<file path="src/rtl/wb_pkg.sv">
// -----------------------------------------------------------------------------
// wb_pkg
// Shared definitions for the L1 write-back buffer:
//   - default line address / data widths and buffer depth
//   - the {valid, addr, data} entry record used by cache-side logic
//   - the drain FSM state encoding {IDLE, WRITE}
// -----------------------------------------------------------------------------
package wb_pkg;

    localparam int ADDR_W_DEF = 5;
    localparam int DATA_W_DEF = 3;
    localparam int DEPTH_DEF  = 4;

    typedef struct packed {
        logic                  valid;
        logic [ADDR_W_DEF-1:0] addr;
        logic [DATA_W_DEF-1:0] data;
    } wb_entry_t;

    typedef enum logic [0:0] {
        IDLE  = 1'b0,
        WRITE = 1'b1
    } wb_state_e;

endpackage

</file>
<file path="src/rtl/wb_match.sv">
// -----------------------------------------------------------------------------
// wb_match
// Combinational youngest-match search over the circular buffer entries.
// Ports:
//   valid_i  per-entry valid bits
//   excl_i   per-entry exclude mask (entries that may not match)
//   addr_i   per-entry line addresses
//   key_i    address being searched for
//   tail_i   tail pointer; the entry just before tail is the youngest
//   hit_o    some valid, non-excluded entry matches key_i
//   idx_o    index of the youngest matching entry (0 when no hit)
// -----------------------------------------------------------------------------
module wb_match #(
    parameter int DEPTH  = 4,
    parameter int ADDR_W = 5,
    parameter int PTR_W  = $clog2(DEPTH)
) (
    input  logic [DEPTH-1:0]  valid_i,
    input  logic [DEPTH-1:0]  excl_i,
    input  logic [ADDR_W-1:0] addr_i [DEPTH],
    input  logic [ADDR_W-1:0] key_i,
    input  logic [PTR_W-1:0]  tail_i,
    output logic              hit_o,
    output logic [PTR_W-1:0]  idx_o
);

    logic [PTR_W-1:0] pos_s;

    // Scan from oldest to youngest so the youngest match is assigned last.
    always_comb begin
        hit_o = 1'b0;
        idx_o = '0;
        pos_s = '0;
        for (int k = DEPTH - 1; k >= 0; k--) begin
            // k = 0 is the slot right behind tail, i.e. the youngest one
            pos_s = tail_i - PTR_W'(k + 1);
            if (valid_i[pos_s] && !excl_i[pos_s] && (addr_i[pos_s] == key_i)) begin
                hit_o = 1'b1;
                idx_o = pos_s;
            end else begin
                hit_o = hit_o;
                idx_o = idx_o;
            end
        end
    end

endmodule

</file>
<file path="src/rtl/wb_buffer.sv">
// -----------------------------------------------------------------------------
// wb_buffer
// Write-back buffer between the L1 data cache and single-port main memory.
// Dirty evicted lines are queued in a circular FIFO (coalescing repeated
// addresses) and drained to memory whenever the cache is not using the port.
// Miss fills look up the queue combinationally so pending data is forwarded.
// Ports:
//   clock, reset                 system clock, synchronous active-high reset
//   evict_valid/ready/addr/data  eviction handshake from the cache
//   lookup_addr/hit/data         miss-fill forwarding lookup
//   mem_rd_req                   cache owns the memory port this cycle
//   mem_addr/data/wren           registered write port to main memory
//   count                        occupied entries
//   drained                      empty and no write in progress
// -----------------------------------------------------------------------------
module wb_buffer
    import wb_pkg::*;
#(
    parameter int DEPTH  = DEPTH_DEF,
    parameter int ADDR_W = ADDR_W_DEF,
    parameter int DATA_W = DATA_W_DEF
) (
    input  logic                       clock,
    input  logic                       reset,
    input  logic                       evict_valid,
    output logic                       evict_ready,
    input  logic [ADDR_W-1:0]          evict_addr,
    input  logic [DATA_W-1:0]          evict_data,
    input  logic [ADDR_W-1:0]          lookup_addr,
    output logic                       lookup_hit,
    output logic [DATA_W-1:0]          lookup_data,
    input  logic                       mem_rd_req,
    output logic [ADDR_W-1:0]          mem_addr,
    output logic [DATA_W-1:0]          mem_data,
    output logic                       mem_wren,
    output logic [$clog2(DEPTH):0]     count,
    output logic                       drained
);

    localparam int PTR_W = $clog2(DEPTH);
    localparam int CNT_W = PTR_W + 1;

    // Entry storage
    logic [DEPTH-1:0]  valid_q;
    logic [ADDR_W-1:0] addr_q [DEPTH];
    logic [DATA_W-1:0] data_q [DEPTH];

    logic [PTR_W-1:0]  head_q, head_d;
    logic [PTR_W-1:0]  tail_q, tail_d;
    logic [CNT_W-1:0]  count_q, count_d;
    wb_state_e         state_q, state_d;

    logic [ADDR_W-1:0] mem_addr_q;
    logic [DATA_W-1:0] mem_data_q;
    logic              mem_wren_q;

    logic              accept_s;
    logic              coalesce_s;
    logic              alloc_s;
    logic              pop_s;
    logic [DEPTH-1:0]  excl_s;
    logic              co_hit_s;
    logic [PTR_W-1:0]  co_idx_s;
    logic [PTR_W-1:0]  lk_idx_s;
    logic              load_s;
    logic [PTR_W-1:0]  load_idx_s;
    logic [DATA_W-1:0] load_data_s;

    // Full buffer refuses even if a pop happens this cycle.
    assign evict_ready = (count_q < CNT_W'(DEPTH));
    assign accept_s    = evict_valid & evict_ready;
    assign pop_s       = (state_q == WRITE);

    // The head being written may not absorb new data: it would be lost.
    assign excl_s = pop_s ? (DEPTH'(1) << head_q) : '0;

    wb_match #(.DEPTH(DEPTH), .ADDR_W(ADDR_W), .PTR_W(PTR_W)) u_coalesce (
        .valid_i (valid_q),
        .excl_i  (excl_s),
        .addr_i  (addr_q),
        .key_i   (evict_addr),
        .tail_i  (tail_q),
        .hit_o   (co_hit_s),
        .idx_o   (co_idx_s)
    );

    wb_match #(.DEPTH(DEPTH), .ADDR_W(ADDR_W), .PTR_W(PTR_W)) u_lookup (
        .valid_i (valid_q),
        .excl_i  ({DEPTH{1'b0}}),
        .addr_i  (addr_q),
        .key_i   (lookup_addr),
        .tail_i  (tail_q),
        .hit_o   (lookup_hit),
        .idx_o   (lk_idx_s)
    );

    assign lookup_data = lookup_hit ? data_q[lk_idx_s] : {DATA_W{1'b0}};
    assign coalesce_s  = accept_s & co_hit_s;
    assign alloc_s     = accept_s & ~co_hit_s;

    // Drain FSM next state and selection of the entry to launch.
    always_comb begin
        state_d    = state_q;
        load_s     = 1'b0;
        load_idx_s = head_q;
        case (state_q)
            IDLE: begin
                if ((count_q != '0) && !mem_rd_req) begin
                    state_d    = WRITE;
                    load_s     = 1'b1;
                    load_idx_s = head_q;
                end else begin
                    state_d    = IDLE;
                end
            end
            WRITE: begin
                // Current head pops at this edge; chain the next one if present.
                if ((count_q > CNT_W'(1)) && !mem_rd_req) begin
                    state_d    = WRITE;
                    load_s     = 1'b1;
                    load_idx_s = head_q + PTR_W'(1);
                end else begin
                    state_d    = IDLE;
                end
            end
            default: begin
                state_d = IDLE;
            end
        endcase
    end

    // A coalesce into the entry being launched must be forwarded, otherwise
    // memory would receive the stale copy and the entry would then be popped.
    always_comb begin
        if (coalesce_s && (co_idx_s == load_idx_s)) begin
            load_data_s = evict_data;
        end else begin
            load_data_s = data_q[load_idx_s];
        end
    end

    // Pointer and occupancy next state.
    always_comb begin
        count_d = count_q + CNT_W'(alloc_s) - CNT_W'(pop_s);
        head_d  = pop_s   ? (head_q + PTR_W'(1)) : head_q;
        tail_d  = alloc_s ? (tail_q + PTR_W'(1)) : tail_q;
    end

    // Control state, pointers and memory write port registers.
    always_ff @(posedge clock) begin
        if (reset) begin
            state_q    <= IDLE;
            head_q     <= '0;
            tail_q     <= '0;
            count_q    <= '0;
            mem_addr_q <= '0;
            mem_data_q <= '0;
            mem_wren_q <= 1'b0;
        end else begin
            state_q    <= state_d;
            head_q     <= head_d;
            tail_q     <= tail_d;
            count_q    <= count_d;
            mem_wren_q <= load_s;
            if (load_s) begin
                mem_addr_q <= addr_q[load_idx_s];
                mem_data_q <= load_data_s;
            end else begin
                mem_addr_q <= mem_addr_q;
                mem_data_q <= mem_data_q;
            end
        end
    end

    // Entry array: allocate at tail, coalesce in place, invalidate on pop.
    // Alloc at tail never collides with the popped head (count is 1..DEPTH-1).
    always_ff @(posedge clock) begin
        if (reset) begin
            valid_q <= '0;
            for (int i = 0; i < DEPTH; i++) begin
                addr_q[i] <= '0;
                data_q[i] <= '0;
            end
        end else begin
            if (pop_s) begin
                valid_q[head_q] <= 1'b0;
            end
            if (alloc_s) begin
                valid_q[tail_q] <= 1'b1;
                addr_q[tail_q]  <= evict_addr;
                data_q[tail_q]  <= evict_data;
            end
            if (coalesce_s) begin
                data_q[co_idx_s] <= evict_data;
            end
        end
    end

    assign mem_addr = mem_addr_q;
    assign mem_data = mem_data_q;
    assign mem_wren = mem_wren_q;
    assign count    = count_q;
    assign drained  = (count_q == '0) && (state_q == IDLE);

endmodule

</file>
<file path="config.mk">
export PLATFORM = asap7
export DESIGN_NAME = wb_buffer
export DESIGN_NICKNAME = d
export VERILOG_FILES = /design/src/rtl/wb_pkg.sv /design/src/rtl/wb_match.sv /design/src/rtl/wb_buffer.sv
export SDC_FILE = /design/constraint.sdc
export NUM_CORES = 1
export LEC_CHECK = 0
export ABC_AREA = 1
export BUFFER_PORTS_ARGS = -buffer_cell BUFx2_ASAP7_75t_R
export CAP_MARGIN = 5
export CORE_MARGIN = 1.5
export CORE_UTILIZATION = 55
export CORNER = WC
export CTS_CLUSTER_SIZE = 24
export DETAILED_ROUTE_END_ITERATION = 8
export PLACE_DENSITY = 0.78
export SLEW_MARGIN = 40
export SYNTH_ARGS = -nofsm -noshare
export SYNTH_HDL_FRONTEND = slang
export SYNTH_SLANG_ARGS = --single-unit
export TNS_END_PERCENT = 20
</file>
<file path="constraint.sdc">
# times in ps, capacitances in fF
create_clock -name clock -period 670 [get_ports clock]
set_clock_uncertainty 5 [all_clocks]
set_input_delay 67 -clock clock [delete_from_list [all_inputs] [get_ports clock]]
set_output_delay 67 -clock clock [all_outputs]
set_load 3 [all_outputs]
</file>
<file path="asap7_excerpts/config.mk">
# Excerpt of asap7/config.mk
# The design's config.mk overrides what is set with ?=.
export DONT_USE_CELLS          = *x1p*_ASAP7* *xp*_ASAP7*
export DONT_USE_CELLS          += SDF* ICG*
export IO_PLACER_H             ?= M4
export IO_PLACER_V             ?= M5
export MIN_ROUTING_LAYER       ?= M2
export MIN_CLK_ROUTING_LAYER   ?= M4
export MAX_ROUTING_LAYER       ?= M7
</file>
<file path="asap7_excerpts/tech.lef">
# Excerpt of asap7/lef/asap7_tech_1x_201209.lef
LAYER M2
  TYPE ROUTING ;
  DIRECTION HORIZONTAL ;
  WIDTH 0.018 ;
  PITCH 0.045 0.036 ;
END M2
LAYER M3
  TYPE ROUTING ;
  DIRECTION VERTICAL ;
  PITCH 0.036 ;
  WIDTH 0.018 ;
END M3
LAYER M4
  TYPE ROUTING ;
  DIRECTION HORIZONTAL ;
  PITCH 0.048 ;
  WIDTH 0.024 ;
END M4
LAYER M5
  TYPE ROUTING ;
  DIRECTION VERTICAL ;
  PITCH 0.048 ;
  WIDTH 0.024 ;
END M5
LAYER M6
  TYPE ROUTING ;
  DIRECTION HORIZONTAL ;
  PITCH 0.064 ;
  WIDTH 0.032 ;
END M6
LAYER M7
  TYPE ROUTING ;
  DIRECTION VERTICAL ;
  PITCH 0.064 ;
  WIDTH 0.032 ;
  TYPE ROUTING ;
  DIRECTION VERTICAL ;
END M7
# Excerpt of asap7/lef/asap7sc7p5t_28_R_1x_220121a.lef
SITE asap7sc7p5t
  CLASS CORE ;
  SIZE 0.054 BY 0.270 ;
END asap7sc7p5t
</file>
<file path="asap7_excerpts/setRC.tcl">
# Excerpt of asap7/setRC.tcl
# kohm/um and fF/um, for estimates until the routed wires are extracted.
set_layer_rc -layer M2 -resistance 4.62311E-02 -capacitance 1.84542E-01
set_layer_rc -layer M3 -resistance 3.63251E-02 -capacitance 1.53955E-01
set_layer_rc -layer M4 -resistance 2.03083E-02 -capacitance 1.89434E-01
set_layer_rc -layer M5 -resistance 1.93005E-02 -capacitance 1.71593E-01
set_layer_rc -layer M6 -resistance 1.18619E-02 -capacitance 1.76146E-01
set_layer_rc -layer M7 -resistance 1.25311E-02 -capacitance 1.47030E-01
set_wire_rc -signal -resistance 3.23151E-02 -capacitance 1.73323E-01
set_wire_rc -clock -resistance 5.13971E-02 -capacitance 1.44549E-01
</file>
<file path="asap7_excerpts/cells.lib">
/* An excerpt, not the whole library; the values are those that the flow read. Cells: for some kinds
   of gate, the type with the most total area after synthesis of run 1. Some cells of the worst
   setup path after synthesis of run 1 are included. Delay tables are given for some arcs of that
   path, cut to the rows and columns near its slews and loads. Units and nominal conditions, the
   same in each file, are given once. Everything else is left out. */
/* asap7/lib/NLDM/asap7sc7p5t_AO_RVT_SS_nldm_211120.lib.gz */
library (asap7sc7p5t_AO_RVT_SS_nldm_211120) {
  delay_model : table_lookup;
  capacitive_load_unit (1,ff);
  leakage_power_unit : "1pW";
  time_unit : "1ps";
  voltage_unit : "1V";
  input_threshold_pct_fall : 50;
  input_threshold_pct_rise : 50;
  nom_temperature : 100;
  nom_voltage : 0.63;
  output_threshold_pct_fall : 50;
  output_threshold_pct_rise : 50;
  slew_lower_threshold_pct_fall : 10;
  slew_lower_threshold_pct_rise : 10;
  slew_upper_threshold_pct_fall : 90;
  slew_upper_threshold_pct_rise : 90;
  operating_conditions (PVT_0P63V_100C) {
    process : 1;
    temperature : 100;
    voltage : 0.63;
  }
  cell (AOI21x1_ASAP7_75t_R) {
    area : 0.11664;
    leakage_power () {
      value : 1808.77;
    }
    pin (Y) {
      direction : output;
      function : "(!A1 * !B) + (!A2 * !B)";
    }
    pin (A1) {
      direction : input;
      capacitance : 1.02945;
    }
    pin (A2) {
      direction : input;
      capacitance : 0.885352;
    }
    pin (B) {
      direction : input;
      capacitance : 1.06635;
    }
  }
}
/* asap7/lib/NLDM/asap7sc7p5t_INVBUF_RVT_SS_nldm_220122.lib.gz */
library (asap7sc7p5t_INVBUF_RVT_SS_nldm_211120) {
  lu_table_template (delay_template_7x7_x1) {
    variable_1 : input_net_transition;
    variable_2 : total_output_net_capacitance;
  }
  cell (BUFx12f_ASAP7_75t_R) {
    area : 0.26244;
    pin (Y) {
      direction : output;
      function : "A";
      timing () {
        related_pin : "A";
        timing_sense : positive_unate;
        timing_type : combinational;
        cell_fall (delay_template_7x7_x1) {
          index_1 ("10, 20, 40");
          index_2 ("5.76, 11.52");
          values ( \
            "25.4986, 28.969", \
            "29.0593, 32.5401", \
            "35.9052, 39.4659" \
          );
        }
      }
    }
    pin (A) {
      direction : input;
      capacitance : 2.17579;
    }
  }
}
/* asap7/lib/NLDM/asap7sc7p5t_OA_RVT_SS_nldm_211120.lib.gz */
library (asap7sc7p5t_OA_RVT_SS_nldm_211120) {
  lu_table_template (delay_template_7x7_x1) {
    variable_1 : input_net_transition;
    variable_2 : total_output_net_capacitance;
  }
  cell (OAI21x1_ASAP7_75t_R) {
    area : 0.11664;
    leakage_power () {
      value : 1909.21;
    }
    pin (Y) {
      direction : output;
      function : "(!A1 * !A2) + (!B)";
      timing () {
        related_pin : "A2";
        timing_sense : negative_unate;
        timing_type : combinational;
        cell_fall (delay_template_7x7_x1) {
          index_1 ("10, 20, 40, 80");
          index_2 ("0.72, 1.44");
          values ( \
            "12.3579, 15.5577", \
            "14.9205, 18.25", \
            "18.8855, 22.7291", \
            "24.6344, 29.6402" \
          );
        }
      }
    }
    pin (A1) {
      direction : input;
      capacitance : 1.02824;
    }
    pin (A2) {
      direction : input;
      capacitance : 0.874367;
    }
    pin (B) {
      direction : input;
      capacitance : 1.16756;
    }
  }
}
/* asap7/lib/NLDM/asap7sc7p5t_SEQ_RVT_SS_nldm_220123.lib */
library (asap7sc7p5t_SEQ_RVT_SS_nldm_220123) {
  lu_table_template (delay_template_7x7) {
    variable_1 : input_net_transition;
    variable_2 : total_output_net_capacitance;
  }
  cell (DFFHQNx1_ASAP7_75t_R) {
    area : 0.2916;
    leakage_power () {
      value : 3148.24;
    }
    pin (QN) {
      direction : output;
      function : "IQN";
      timing () {
        related_pin : "CLK";
        timing_sense : non_unate;
        timing_type : rising_edge;
        cell_fall (delay_template_7x7) {
          index_1 ("5, 10");
          index_2 ("0.72, 1.44");
          values ( \
            "68.9433, 77.2515", \
            "70.7562, 79.0601" \
          );
        }
      }
    }
    pin (CLK) {
      direction : input;
      capacitance : 0.446638;
    }
    pin (D) {
      direction : input;
      capacitance : 0.524726;
    }
    ff (IQN,IQNN) {
      clocked_on : "CLK";
      next_state : "!D";
    }
  }
}
/* asap7/lib/NLDM/asap7sc7p5t_SIMPLE_RVT_SS_nldm_211120.lib.gz */
library (asap7sc7p5t_SIMPLE_RVT_SS_nldm_211120) {
  lu_table_template (delay_template_7x7_x1) {
    variable_1 : input_net_transition;
    variable_2 : total_output_net_capacitance;
  }
  cell (NAND2x1_ASAP7_75t_R) {
    area : 0.08748;
    leakage_power () {
      value : 1019.9;
    }
    pin (Y) {
      direction : output;
      function : "(!A) + (!B)";
      timing () {
        related_pin : "B";
        timing_sense : negative_unate;
        timing_type : combinational;
        cell_rise (delay_template_7x7_x1) {
          index_1 ("10, 20, 40");
          index_2 ("1.44, 2.88, 5.76, 11.52");
          values ( \
            "18.9133, 28.3629, 46.9443, 83.8282", \
            "22.3197, 31.8669, 50.5575, 87.4359", \
            "29.3877, 39.2225, 57.8283, 94.6082" \
          );
        }
      }
    }
    pin (A) {
      direction : input;
      capacitance : 0.924899;
    }
    pin (B) {
      direction : input;
      capacitance : 0.924444;
    }
  }
  cell (NOR2x1_ASAP7_75t_R) {
    area : 0.08748;
    pin (Y) {
      direction : output;
      function : "(!A * !B)";
      timing () {
        related_pin : "A";
        timing_sense : negative_unate;
        timing_type : combinational;
        cell_rise (delay_template_7x7_x1) {
          index_1 ("10, 20, 40, 80");
          index_2 ("0.72, 1.44, 2.88, 5.76");
          values ( \
            "15.5768, 20.2614, 29.4979, 47.8339", \
            "18.4022, 23.1218, 32.4145, 50.7577", \
            "22.2957, 27.9085, 37.6717, 56.067", \
            "26.8562, 33.9783, 45.6601, 66.0198" \
          );
        }
      }
    }
    pin (A) {
      direction : input;
      capacitance : 0.940205;
    }
    pin (B) {
      direction : input;
      capacitance : 0.955654;
    }
  }
}
</file>
======== The excerpt's cells in the synthesized netlist of run 1 ========
cells by type
  cell                           count  total area (um2)
  DFFHQNx1                       56     16.330
  AOI21x1                        103    12.014
  NAND2x1                        130    11.372
  OAI21x1                        87     10.148
  NOR2x1                         105    9.185
  BUFx12f                        3      0.787
  types not in the excerpt (29)  351    34.598
  total                          835    94.435

======== Slew, load and delay along the worst setup path after synthesis of run 1 ========
Ideal clock, no wire load.
start of the path
  path kind ............................... reg-to-reg
  clock arrival at the launching flip-flop .. 0.0 ps
arcs
  cell      arc        edge in and out  input slew (ps)  fanout  load capacitance (fF)  arc delay (ps)  output arrival (ps)
  DFFHQNx1  CLK to QN  rise to fall     0.0              1       1.12                   71.7            71.7
  BUFx6f    A to Y     fall to fall     35.8             5       6.60                   38.5            110.2
  BUFx12f   A to Y     fall to fall     18.8             10      8.96                   30.6            140.8
  BUFx12f   A to Y     fall to fall     15.7             10      7.52                   28.6            169.4
  NOR2x1    B to Y     fall to rise     14.4             3       2.97                   29.5            198.8
  NOR2x1    A to Y     rise to fall     53.7             2       1.88                   34.6            233.4
  NOR2x1    B to Y     fall to rise     35.3             1       0.87                   20.8            254.2
  OAI21x1   A2 to Y    rise to fall     26.3             1       0.89                   17.0            271.3
  NAND2x1   A to Y     fall to rise     42.6             1       0.96                   29.5            300.8
  NOR2x1    B to Y     rise to fall     31.2             1       0.92                   19.7            320.4
  NAND2x1   B to Y     fall to rise     20.1             3       3.68                   37.1            357.5
  NOR2x2    B to Y     rise to fall     63.9             4       4.39                   36.8            394.3
  NOR2x2    B to Y     fall to rise     37.7             2       1.81                   21.9            416.1
  NAND2x1   B to Y     rise to fall     27.5             1       1.92                   21.7            437.8
  NOR2x2    B to Y     fall to rise     27.4             9       5.59                   32.6            470.4
  NOR2x1    B to Y     rise to fall     50.2             2       1.52                   28.7            499.1
  NOR2x1    A to Y     fall to rise     28.1             2       2.44                   31.7            530.7
  NOR2x2    B to Y     rise to fall     42.5             2       2.34                   24.6            555.3
  FAx1      CI to CON  fall to rise     34.9             2       1.53                   47.2            602.5
  FAx1      CON to SN  rise to fall     80.8             1       0.94                   34.7            637.2
  NOR2x1    A to Y     fall to rise     51.9             1       0.52                   22.0            659.2
at the end point
  data arrival time ....................... 659.2 ps
  required time ........................... 635.1 ps
  path slack .............................. -24.1 ps

==> reports/qor.yml, run 1 <==
logic_synthesis:
  yosys.cell_types.count: 35
  ys_ff_latch: 56
  syn_nets: 853
  yosysSeqAreaShare: 0.173
  avgSynthCellArea_um2: 0.113
  ys_warn_count: 1
  synth_area_um2: 94.4
  synth_cells: 835
power_and_ir_drop:
  power_mw: 0.638
  p_per_area_nw_per_um2: 5440
  p_leak_nw: 1580
  power_frac_comb: 0.714
  switchingPower_mw: 0.290
  vdd_drop_max_v: 0.00212
  swShare: 0.455
  pwr-share-seq: 0.191
  internal-power_mw: 0.346
  p_clk_frac: 0.095
setup_path:
  path_max_fanout: 6
  critPathRequiredTime_ps: 598
  cp.arrival_ps: 755
  path_delay_family: "buffers and inverters"
  path_buf_inv: 5
  crit_top_cell: "BUFx6f"
  cp_cell_sequence: "BUFx6f > INVx8 > BUFx6f > NAND2x2 > AOI21x1 > NOR2x1 > XOR2x2 > NOR2x1 > OAI21x1 > NOR2x2 > NOR2x2 > OA21x2 > BUFx6f > NOR3x1 > OAI21x1 > AOI21x1 > BUFx3"
  worst_path_max_delay_cell: "DFFHQNx3"
  worstSetupEndpointType: "output port"
  worst_path_largest_cell_delay_ps: 142
  start_kind: "flop"
  criticalPathCategory: "flop to output port"
layout:
  fin_nets: 1053
  n_fill_cell: 853
  antenna_cells: 0
  area_delta_synth_final_pct: 24.3
  multi_input_comb_area_um2: 71.1
  seq_area_um2: 16.4
  stdcell_area_um2: 117
  stdcell_count: 1132
  layout-drive-gt1-share: 0.368
floorplan:
  die_area_um2: 259
  die_x_um: 16.1
  die_y_um: 16.1
  core_area_um2: 169
  initial_core_util: 0.558
  num_rows: 48
  io_pins: 35
timing:
  fmax_mhz: 1210
  holdWs_ps: 5.87
  rsz0062_at_grt: "true"
  timing.final.crit_period_ps: 827
  final.setup.worst_slack_ps: -157
  setup_violations: 44
  hold_viol: 0
  maxSlewHeadroom: 0.451
  timing.final.crit_share: 1.23
  drv_slew: 0
  tightest_slew_ps: 176
place:
  place_inst: 1096
  place_area_um2: 110
  place_congestion: 0.574
  dp_hpwl_mm: 1.78
  dp_slack_ps: -76.0
  io_buffers: 34
flow_run:
  cap_viol_max_count: 0
run_status:
  failed_checks: "setup timing"
  outcome: "finished, violations left"
clock_tree:
  htreeDepth: 2
  cts_made_buffers: 5
  cts.sinks: 56
  cts_root_buf: "BUFx4"
  clkSlewWorstSetupHoldPaths_ps: 45
  clk_latency_ps: 88
  cts_tree: "built"
  clockBufferDepth: 2
drt:
  m2_length_um: 867
  vias: 7809
  vias_per_cell: 6.90
  antenna_left: 0
  first_pass_iters: 4
  dr.first_iter.drc_count: 100
  wl_m3_mm: 1.07
  wirelength_mm: 2.22
  dr_wl_m4_um: 244
  wl_per_cell_um: 1.96
  drc: 0
global_routing:
  grt_pass1_vias: 6967
  grt_pass1_wl_mm: 3.42
  grt_max_degree: 34
  gr-total-overflow: 0
  grt.total_usage: 0.0992
min_path:
  hold_path_class: "input pin to flop"
[cell usage after synthesis]
cell / count / area share
NAND2x1: 130 / 0.12
NOR2x1: 105 / 0.097
AOI21x1: 103 / 0.13
OAI21x1: 87 / 0.11
INVx1: 76 / 0.035
DFFHQNx1: 56 / 0.17
AO21x1: 54 / 0.050
NAND3x1: 25 / 0.042
OA21x2: 25 / 0.027
BUFx2: 23 / 0.018
AND2x2: 22 / 0.020
AND3x1: 22 / 0.020
XOR2x2: 21 / 0.036
NOR3x1: 12 / 0.020
AOI211x1: 11 / 0.020
BUFx3: 9 / 0.0083
BUFx6f: 8 / 0.012
NOR2x2: 8 / 0.012
INVx2: 6 / 0.0037
BUFx4f: 4 / 0.0049
OR2x2: 4 / 0.0037
BUFx12f: 3 / 0.0083
NAND2x2: 3 / 0.0046
OR3x1: 3 / 0.0028
XNOR2x2: 3 / 0.0051
BUFx4: 2 / 0.0022
INVx4: 2 / 0.0019
AND2x4: 1 / 0.0015
AND3x2: 1 / 0.0011
FAx1: 1 / 0.0022
NAND3x2: 1 / 0.0031
NOR3x2: 1 / 0.0031
OA211x2: 1 / 0.0012
OAI22x1: 1 / 0.0015
OR4x1: 1 / 0.0011
[cell usage in the layout, fill, tap and decap left out, types with 10 or more instances in the layout]
cell type	n
BUFx3	34
DFFHQNx1	54
OA21x2	25
XOR2x2	21
BUFx2	167
NAND3x1	20
AOI21x1	103
INVx2	11
INVx1	71
NOR3x1	10
AND3x1	18
NOR2x2	16
NAND2x1	124
AO21x1	54
BUFx6f	33
OAI21x1	87
AND2x2	21
NOR2x1	97
AOI211x1	11
[power by group through the flow]
| stage | Combinational, mW | Clock, mW | Sequential, mW |
|---|---|---|---|
| after floorplan | 0.329 | 0 | 0.123 |
| after global placement | 0.419 | 0 | 0.124 |
| after detailed placement | 0.423 | 0 | 0.124 |
| after CTS | 0.441 | 0.0611 | 0.121 |
| after global routing | 0.475 | 0.0636 | 0.123 |
| final | 0.456 | 0.0605 | 0.122 |
[per-stage QoR]
stage | utilization | setup TNS [ps]
floorplan | - | -78.7
global placement | 0.649 | -1743
detailed placement | 0.649 | -2084
CTS | 0.676 | -2422
global route | 0.693 | -4147
finish | 0.693 | -3341
[layer usage]
layer  share of wire  vias up  GRT usage
M5             0.016        0     0.0152
M4              0.11       32     0.0153
M7                 0        -          0
M2              0.39     4226      0.250
M6                 0        0          0
M3              0.48      427      0.197
M1                 -     3124          -
[worst reg2reg max path, stage delays in order (launching register included)]
cell and delay, ps:
DFFHQNx3 142, BUFx6f 52, INVx8 18, BUFx6f 29, NAND2x1 13, AOI21x1 27
BUFx3 32, BUFx2 25, BUFx2 26, OAI21x1 19, NAND2x1 24, NOR2x1 22
NAND2x1 26, NOR2x2 29, NOR2x2 27, NAND2x2 22, NOR2x2 29, NOR2x2 25
NOR2x2 23, NOR2x2 20, FAx1 84, NOR2x1 23
[logic make-up (layout without fill, tap and decap cells)]
family	Yosys count	in the layout	share of synthesized area
compound gates	282	282	0.335
xor+xnor	24	24	0.0408
fa+ha+maj	1	1	0.00216
buf+inv	133	334	0.0946
flops	56	56	0.173
simple gates	339	339	0.355
[what timing repair did]
item / 4_1_cts / 5_1_grt
gates resized for setup: 58 / 26
pin swaps: 33 / 32
setup buffers: 14 / 10
hold buffers: 0 / 2
gates cloned: 1 / 0
setup endpoints to repair: 44 / 45
endpoints found under the hold margin: 0 / 2
[path summary, 6_finish.rpt]
| kind | from | end | slack (ps) | depth (start not counted) |
|---|---|---|---|---|
| setup reg to reg | tail_q[0] | count[1] | -95 | 21 |
| setup / recovery | tail_q[0] | lookup_data[1] | -157 | 17 |
| hold / removal | evict_data[1] | flop | 6 | 2 |
| hold reg to reg | mem_addr[0] | mem_addr[0] | 81 | 1 |
[final cells by class]
| class | instances | share of cell area |
|---|---|---|
| repair inverters | 1 | 0.000745 |
| repair buffers | 241 | 0.183 |
| clock buffers | 8 | 0.0128 |
| well taps | 96 | 0.0238 |
| inverters | 84 | 0.0342 |
| flip-flops and latches | 56 | 0.139 |
| multi-input cells | 646 | 0.606 |
(Power assumes the default switching activity.)
==> run 2, diff against run 1 <==
--- a/config.mk
+++ b/config.mk
@@ -13,9 +13,11 @@
 export CORNER = WC
 export CTS_CLUSTER_SIZE = 24
 export DETAILED_ROUTE_END_ITERATION = 8
-export PLACE_DENSITY = 0.78
+export PLACE_DENSITY = 0.77
 export SLEW_MARGIN = 40
 export SYNTH_ARGS = -nofsm -noshare
 export SYNTH_HDL_FRONTEND = slang
+export SYNTH_HIERARCHICAL = 1
+export SYNTH_MINIMUM_KEEP_SIZE = 0
 export SYNTH_SLANG_ARGS = --single-unit
 export TNS_END_PERCENT = 20
==> reports/qor.yml, run 2 <==
clock_tree:
  htreeDepth: 2
  clkSlewWorstSetupHoldPaths_ps: 47
  clk_latency_ps: 87
  hold_buffers: 0
  cts.sinks: 56
  cts_tree: "built"
  clockBufferDepth: 2
  cts_root_buf: "BUFx4"
  cts_made_buffers: 5
place:
  place_area_um2: 124
  io_buffers: 34
  dp_hpwl_mm: 1.95
  place_inst: 1245
  place_congestion: 0.599
  dp_slack_ps: -57.6
timing:
  tns_ps: -4974
  maxSlewHeadroom: 0.436
  drv_slew: 0
  rsz0062_at_grt: "true"
  holdWs_ps: 5.45
  fmax_mhz: 1230
  hold_viol: 0
  setup_violations: 46
  final.setup.worst_slack_ps: -141
  tightest_slew_ps: 180
  timing.final.crit_period_ps: 811
  timing.final.crit_share: 1.21
drt:
  vias: 8720
  drc: 0
  wirelength_mm: 2.41
  dr.first_iter.drc_count: 66
  first_pass_iters: 3
  vias_per_cell: 6.82
  wl_per_cell_um: 1.88
  antenna_left: 0
layout:
  stdcell_count: 1279
  n_fill_cell: 1003
  mostFrequentLayoutCell: "NAND2x1"
  layout-drive-gt1-share: 0.310
  final_cell_mix: "NAND2x1, BUFx2, AOI21x1, OAI21x1, NOR2x1"
  fin_util: 0.660
  fin_nets: 1195
  seq_area_um2: 16.3
  multi_input_comb_area_um2: 81.2
  stdcell_area_um2: 128
  area_delta_synth_final_pct: 16.9
  antenna_cells: 0
floorplan:
  io_pins: 35
  die_area_um2: 293
  num_rows: 51
  die_y_um: 17.1
  die_x_um: 17.1
  core_area_um2: 194
  initial_core_util: 0.564
setup_path:
  path_max_fanout: 6
  cp.arrival_ps: 869
  start_kind: "flop"
  cp_cell_sequence: "INVx5 > BUFx2 > BUFx6f > XNOR2x2 > BUFx3 > BUFx6f > NAND2x1 > NAND2x1 > XOR2x2 > NOR2x2 > NAND2x2 > AND2x4 > NAND3x2 > NOR2x2 > BUFx6f > NAND2x2 > BUFx3 > NOR2x2 > BUFx3 > BUFx2 > AOI211x1"
  criticalPathCategory: "flop to flop"
  worstRegToRegCells: 21
  worst_path_largest_cell_delay_ps: 107
  worst_path_max_delay_cell: "DFFHQNx1"
  critPathRequiredTime_ps: 728
  worstSetupEndpointType: "flop"
power_and_ir_drop:
  p_per_area_nw_per_um2: 4170
  vdd_drop_max_v: 0.00120
  power_mw: 0.534
  p_leak_nw: 1670
logic_synthesis:
  synth_ff_type: "DFFHQNx1"
  avgSynthCellArea_um2: 0.110
  yosysMostFrequentCell: "NAND2x1"
  ys_ff_latch: 56
  synth_top_area_frac: 0.149
  yosysSeqAreaShare: 0.149
  yosys.area.top_type: "DFFHQNx1"
  yosys-top-cells-area: "DFFHQNx1, AOI21x1, OAI21x1"
  ys_warn_count: 34
  yosys.cell_types.count: 31
  ys_top_cells_by_count: "NAND2x1, AOI21x1, NOR2x1, OAI21x1, INVx1"
  synth-async-reset-ratio: 0
  synth_cells: 992
  synth_area_um2: 110
min_path:
  hold_path_class: "input pin to flop"
  hold_path_depth: 2
global_routing:
  grt_pass1_wl_mm: 3.87
  gr-total-overflow: 0
  grt.total_usage: 0.0973
  grt_max_degree: 29
  grt_pass1_vias: 8100
run_status:
  failed_checks: "setup timing"
  outcome: "finished, violations left"
flow_run:
  cap_viol_max_count: 0
run 2: cell types whose count changed after synthesis, sizes merged, moves of 8 or more:
| cell | change |
|---|---|
| AOI21 | +20 |
| OAI21 | +35 |
| BUF | +8 |
| NAND2 | +29 |
| INV | +36 |
| XOR2 | -9 |
| NOR2 | +23 |
| OR2 | +13 |
| NOR3 | -9 |
run 2: worst max-delay path, delay by kind of cell (launching register included):
| kind | cells | cell delay (ps) |
|---|---|---|
| buffers and inverters | 9 | 325 |
| XOR/XNOR | 2 | 111 |
| AND/OR/NAND/NOR | 9 | 212 |
| flip-flops | 1 | 107 |
| AO/OA/AOI/OAI | 1 | 20 |
run 2: report_power, final:
part           switching, mW  internal, mW  leakage [nW]
Combinational          0.222         0.160          1510
Sequential            0.0117         0.103           149
Clock                 0.0249        0.0117          10.4
Total                  0.258         0.274          1670
run 2: final cells by class:
type / count / area share
Inverter: 120 / 0.0458
Timing Repair Buffer: 230 / 0.162
Clock inverter: 2 / 0.00114
Clock buffer: 5 / 0.00399
Tie cell: 6 / 0.00205
Sequential cell: 56 / 0.128
Multi-Input combinational cell: 758 / 0.634
Tap cell: 102 / 0.0232
run 2: cells by family after synthesis:
logic type,count (synthesis),synth area share
AND/OR/NAND/NOR,405,0.364
AO/OA/AOI/OAI,338,0.350
buffers and inverters,177,0.113
flip-flops,56,0.149
XOR/XNOR,14,0.0205
adder cells (fa/ha/maj),1,0.00186
other,1,0.000399
run 2: path summary, 6_finish.rpt:
path / startpoint / end / slack, ps
worst min register to register: data_q[0][0] / data_q[0][0] / 81
worst max register to register: tail_q[0] / addr_q[11] / -141
worst max-delay path: tail_q[0] / addr_q[11] / -141
worst min-delay path: evict_data[1] / flop / 5
run 2: metal layers:
metal,part of all wire,global-route usage,wire [um],vias to the layer above
M7,0,0,0,-
M6,0,0,0,0
M5,0.010,0.00970,24,0
M4,0.080,0.0136,192,26
M3,0.54,0.220,1300,378
M2,0.37,0.220,892,4747
M1,-,-,-,3569
run 2: repair_timing:
item | CTS | global route
gates resized for setup | 33 | 7
pin swaps | 11 | 10
gates cloned | 2 | 1
setup buffers | 11 | 14
setup endpoints to repair | 44 | 46
==> run 3, diff against run 2 <==
--- a/config.mk
+++ b/config.mk
@@ -13,7 +13,7 @@
 export CORNER = WC
 export CTS_CLUSTER_SIZE = 24
 export DETAILED_ROUTE_END_ITERATION = 8
-export PLACE_DENSITY = 0.77
+export PLACE_DENSITY_LB_ADDON = 0.1
 export SLEW_MARGIN = 40
 export SYNTH_ARGS = -nofsm -noshare
 export SYNTH_HDL_FRONTEND = slang
==> reports/qor.yml, run 3 (synthesis results as in run 2) <==
setup_path:
  criticalPathCategory: "flop to output port"
  path_max_fanout: 20
  worst_path_largest_cell_delay_ps: 107
  crit_top_cell: "OAI21x1"
  cp.arrival_ps: 744
  start_kind: "flop"
  worstSetupEndpointType: "output port"
  worstRegToRegCells: 19
  critPathRequiredTime_ps: 598
  worst_path_max_delay_cell: "DFFHQNx1"
  cp_cell_sequence: "INVx5 > BUFx5 > AND2x2 > NOR2x1 > NAND2x1 > AND3x1 > OAI21x1 > NOR2x1 > NAND2x2 > OAI21x1 > BUFx3 > OAI21x1 > BUFx6f > AO21x1 > AO21x1 > AOI21x1 > BUFx3"
power_and_ir_drop:
  swShare: 0.465
  vdd_drop_max_v: 0.00129
  internal-power_mw: 0.299
  p_per_area_nw_per_um2: 4260
  p_leak_nw: 1750
  power_frac_comb: 0.701
  pwr-share-seq: 0.203
  p_clk_frac: 0.096
  power_mw: 0.562
  switchingPower_mw: 0.261
timing:
  timing.final.crit_period_ps: 816
  tns_ps: -3836
  timing.final.crit_share: 1.22
  drv_slew: 0
  final.setup.worst_slack_ps: -146
  fmax_mhz: 1230
  setup_violations: 46
  hold_viol: 0
  maxSlewHeadroom: 0.451
  tightest_slew_ps: 176
  rsz0062_at_grt: "true"
drt:
  dr.first_iter.drc_count: 110
  vias_per_cell: 6.67
  wl_m3_mm: 1.23
  vias: 8777
  wirelength_mm: 2.42
  first_pass_iters: 4
  drc: 0
  antenna_left: 0
  m2_length_mm: 1.01
  dr_wl_m4_um: 159
  wl_per_cell_um: 1.84
run_status:
  outcome: "finished, violations left"
  failed_checks: "setup timing"
place:
  dp_slack_ps: -69.3
  place_congestion: 0.587
  dp_hpwl_mm: 1.99
  io_buffers: 34
  place_inst: 1276
clock_tree:
  cts_tree: "built"
  cts_made_buffers: 5
  cts_root_buf: "BUFx4"
  clockBufferDepth: 2
  cts.sinks: 56
  clkSlewWorstSetupHoldPaths_ps: 48
  clk_latency_ps: 89
  htreeDepth: 2
global_routing:
  gr-total-overflow: 0
  grt_max_degree: 30
  grt.total_usage: 0.0978
  grt_pass1_vias: 8023
  grt_pass1_wl_mm: 3.88
floorplan:
  core_area_um2: 194
  die_x_um: 17.1
  die_area_um2: 293
  num_rows: 51
  io_pins: 35
  initial_core_util: 0.564
  die_y_um: 17.1
min_path:
  hold_path_depth: 2
  hold_path_class: "input pin to flop"
layout:
  fin_util: 0.679
  area_delta_synth_final_pct: 20.4
  stdcell_count: 1315
  final_cell_mix: "BUFx2, NAND2x1, AOI21x1, OAI21x1, NOR2x1"
  mostFrequentLayoutCell: "BUFx2"
  fin_nets: 1230
  antenna_cells: 0
  layout-drive-gt1-share: 0.337
flow_run:
  cap_viol_max_count: 0
-- run 3: changes by cell type in the layout (fill, tap and decap cells not counted), moves of 2 or more --
| cell | delta |
|---|---|
| BUFx12f | -2 |
| BUFx2 | +21 |
| BUFx3 | +8 |
| BUFx4f | +3 |
| BUFx6f | +5 |
| INVx1 | -2 |
| NOR2x1 | -3 |
| NOR2x2 | +3 |
-- run 3: path summary, 6_finish.rpt --
path	startpoint	endpoint	slack (ps)
setup / recovery	tail_q[0]	lookup_data[2]	-146
hold / removal	evict_data[0]	flop	6
setup reg to reg	tail_q[0]	count[1]	-122
hold reg to reg	data_q[0][1]	data_q[0][1]	79
-- run 3: power groups by stage --
stage	sequential [mW]	clock (mW)	combinational, mW
final	0.114	0.0537	0.394
after global routing	0.115	0.0560	0.413
after CTS	0.114	0.0538	0.377
after detailed placement	0.118	0	0.370
after global placement	0.118	0	0.367
after floorplan	0.116	0	0.304
-- run 3: timing repair --
item                                   4_1_cts  5_1_grt
cloned                                       1        2
endpoints found under the hold margin        0        1
setup endpoints to repair                   43       46
gates resized for setup                     16       39
setup buffers                                9       19
hold buffers                                 0        1
pin swaps                                   12       34
-- run 3: critical path, delay by kind of cell, from the launching register on --
family | cells | cell delay [ps]
simple gates | 6 | 204
buf+inv | 5 | 191
compound gates | 6 | 144
flops | 1 | 107
-- run 3: stage by stage --
stage	instance area, um^2	hold WS (ps)
CTS	129	2.47
global placement	126	79.1
global route	132	1.46
detailed placement	126	80.1
finish	132	6.07
floorplan	110	73.5
-- run 3: cell type report --
class                   count  area [um^2]
fillers                  1179         62.2
clock buffers               7         1.15
multi-input cells         758         81.6
repair buffers            265         23.5
clock inverters             1       0.0729
flip-flops and latches     56         16.3
inverters                 120         5.89
tie cells                   6        0.262
well taps                 102         2.97
-- run 3: per-layer routing --
metal  global-route usage  part of all wire  vias to the layer above
M1                      -                 -                     3639
M2                  0.235              0.42                     4781
M3                  0.210              0.51                      335
M4                 0.0142             0.066                       22
M5                0.00903            0.0079                        0
M6                      0                 0                        0
M7                      0                 0                        -
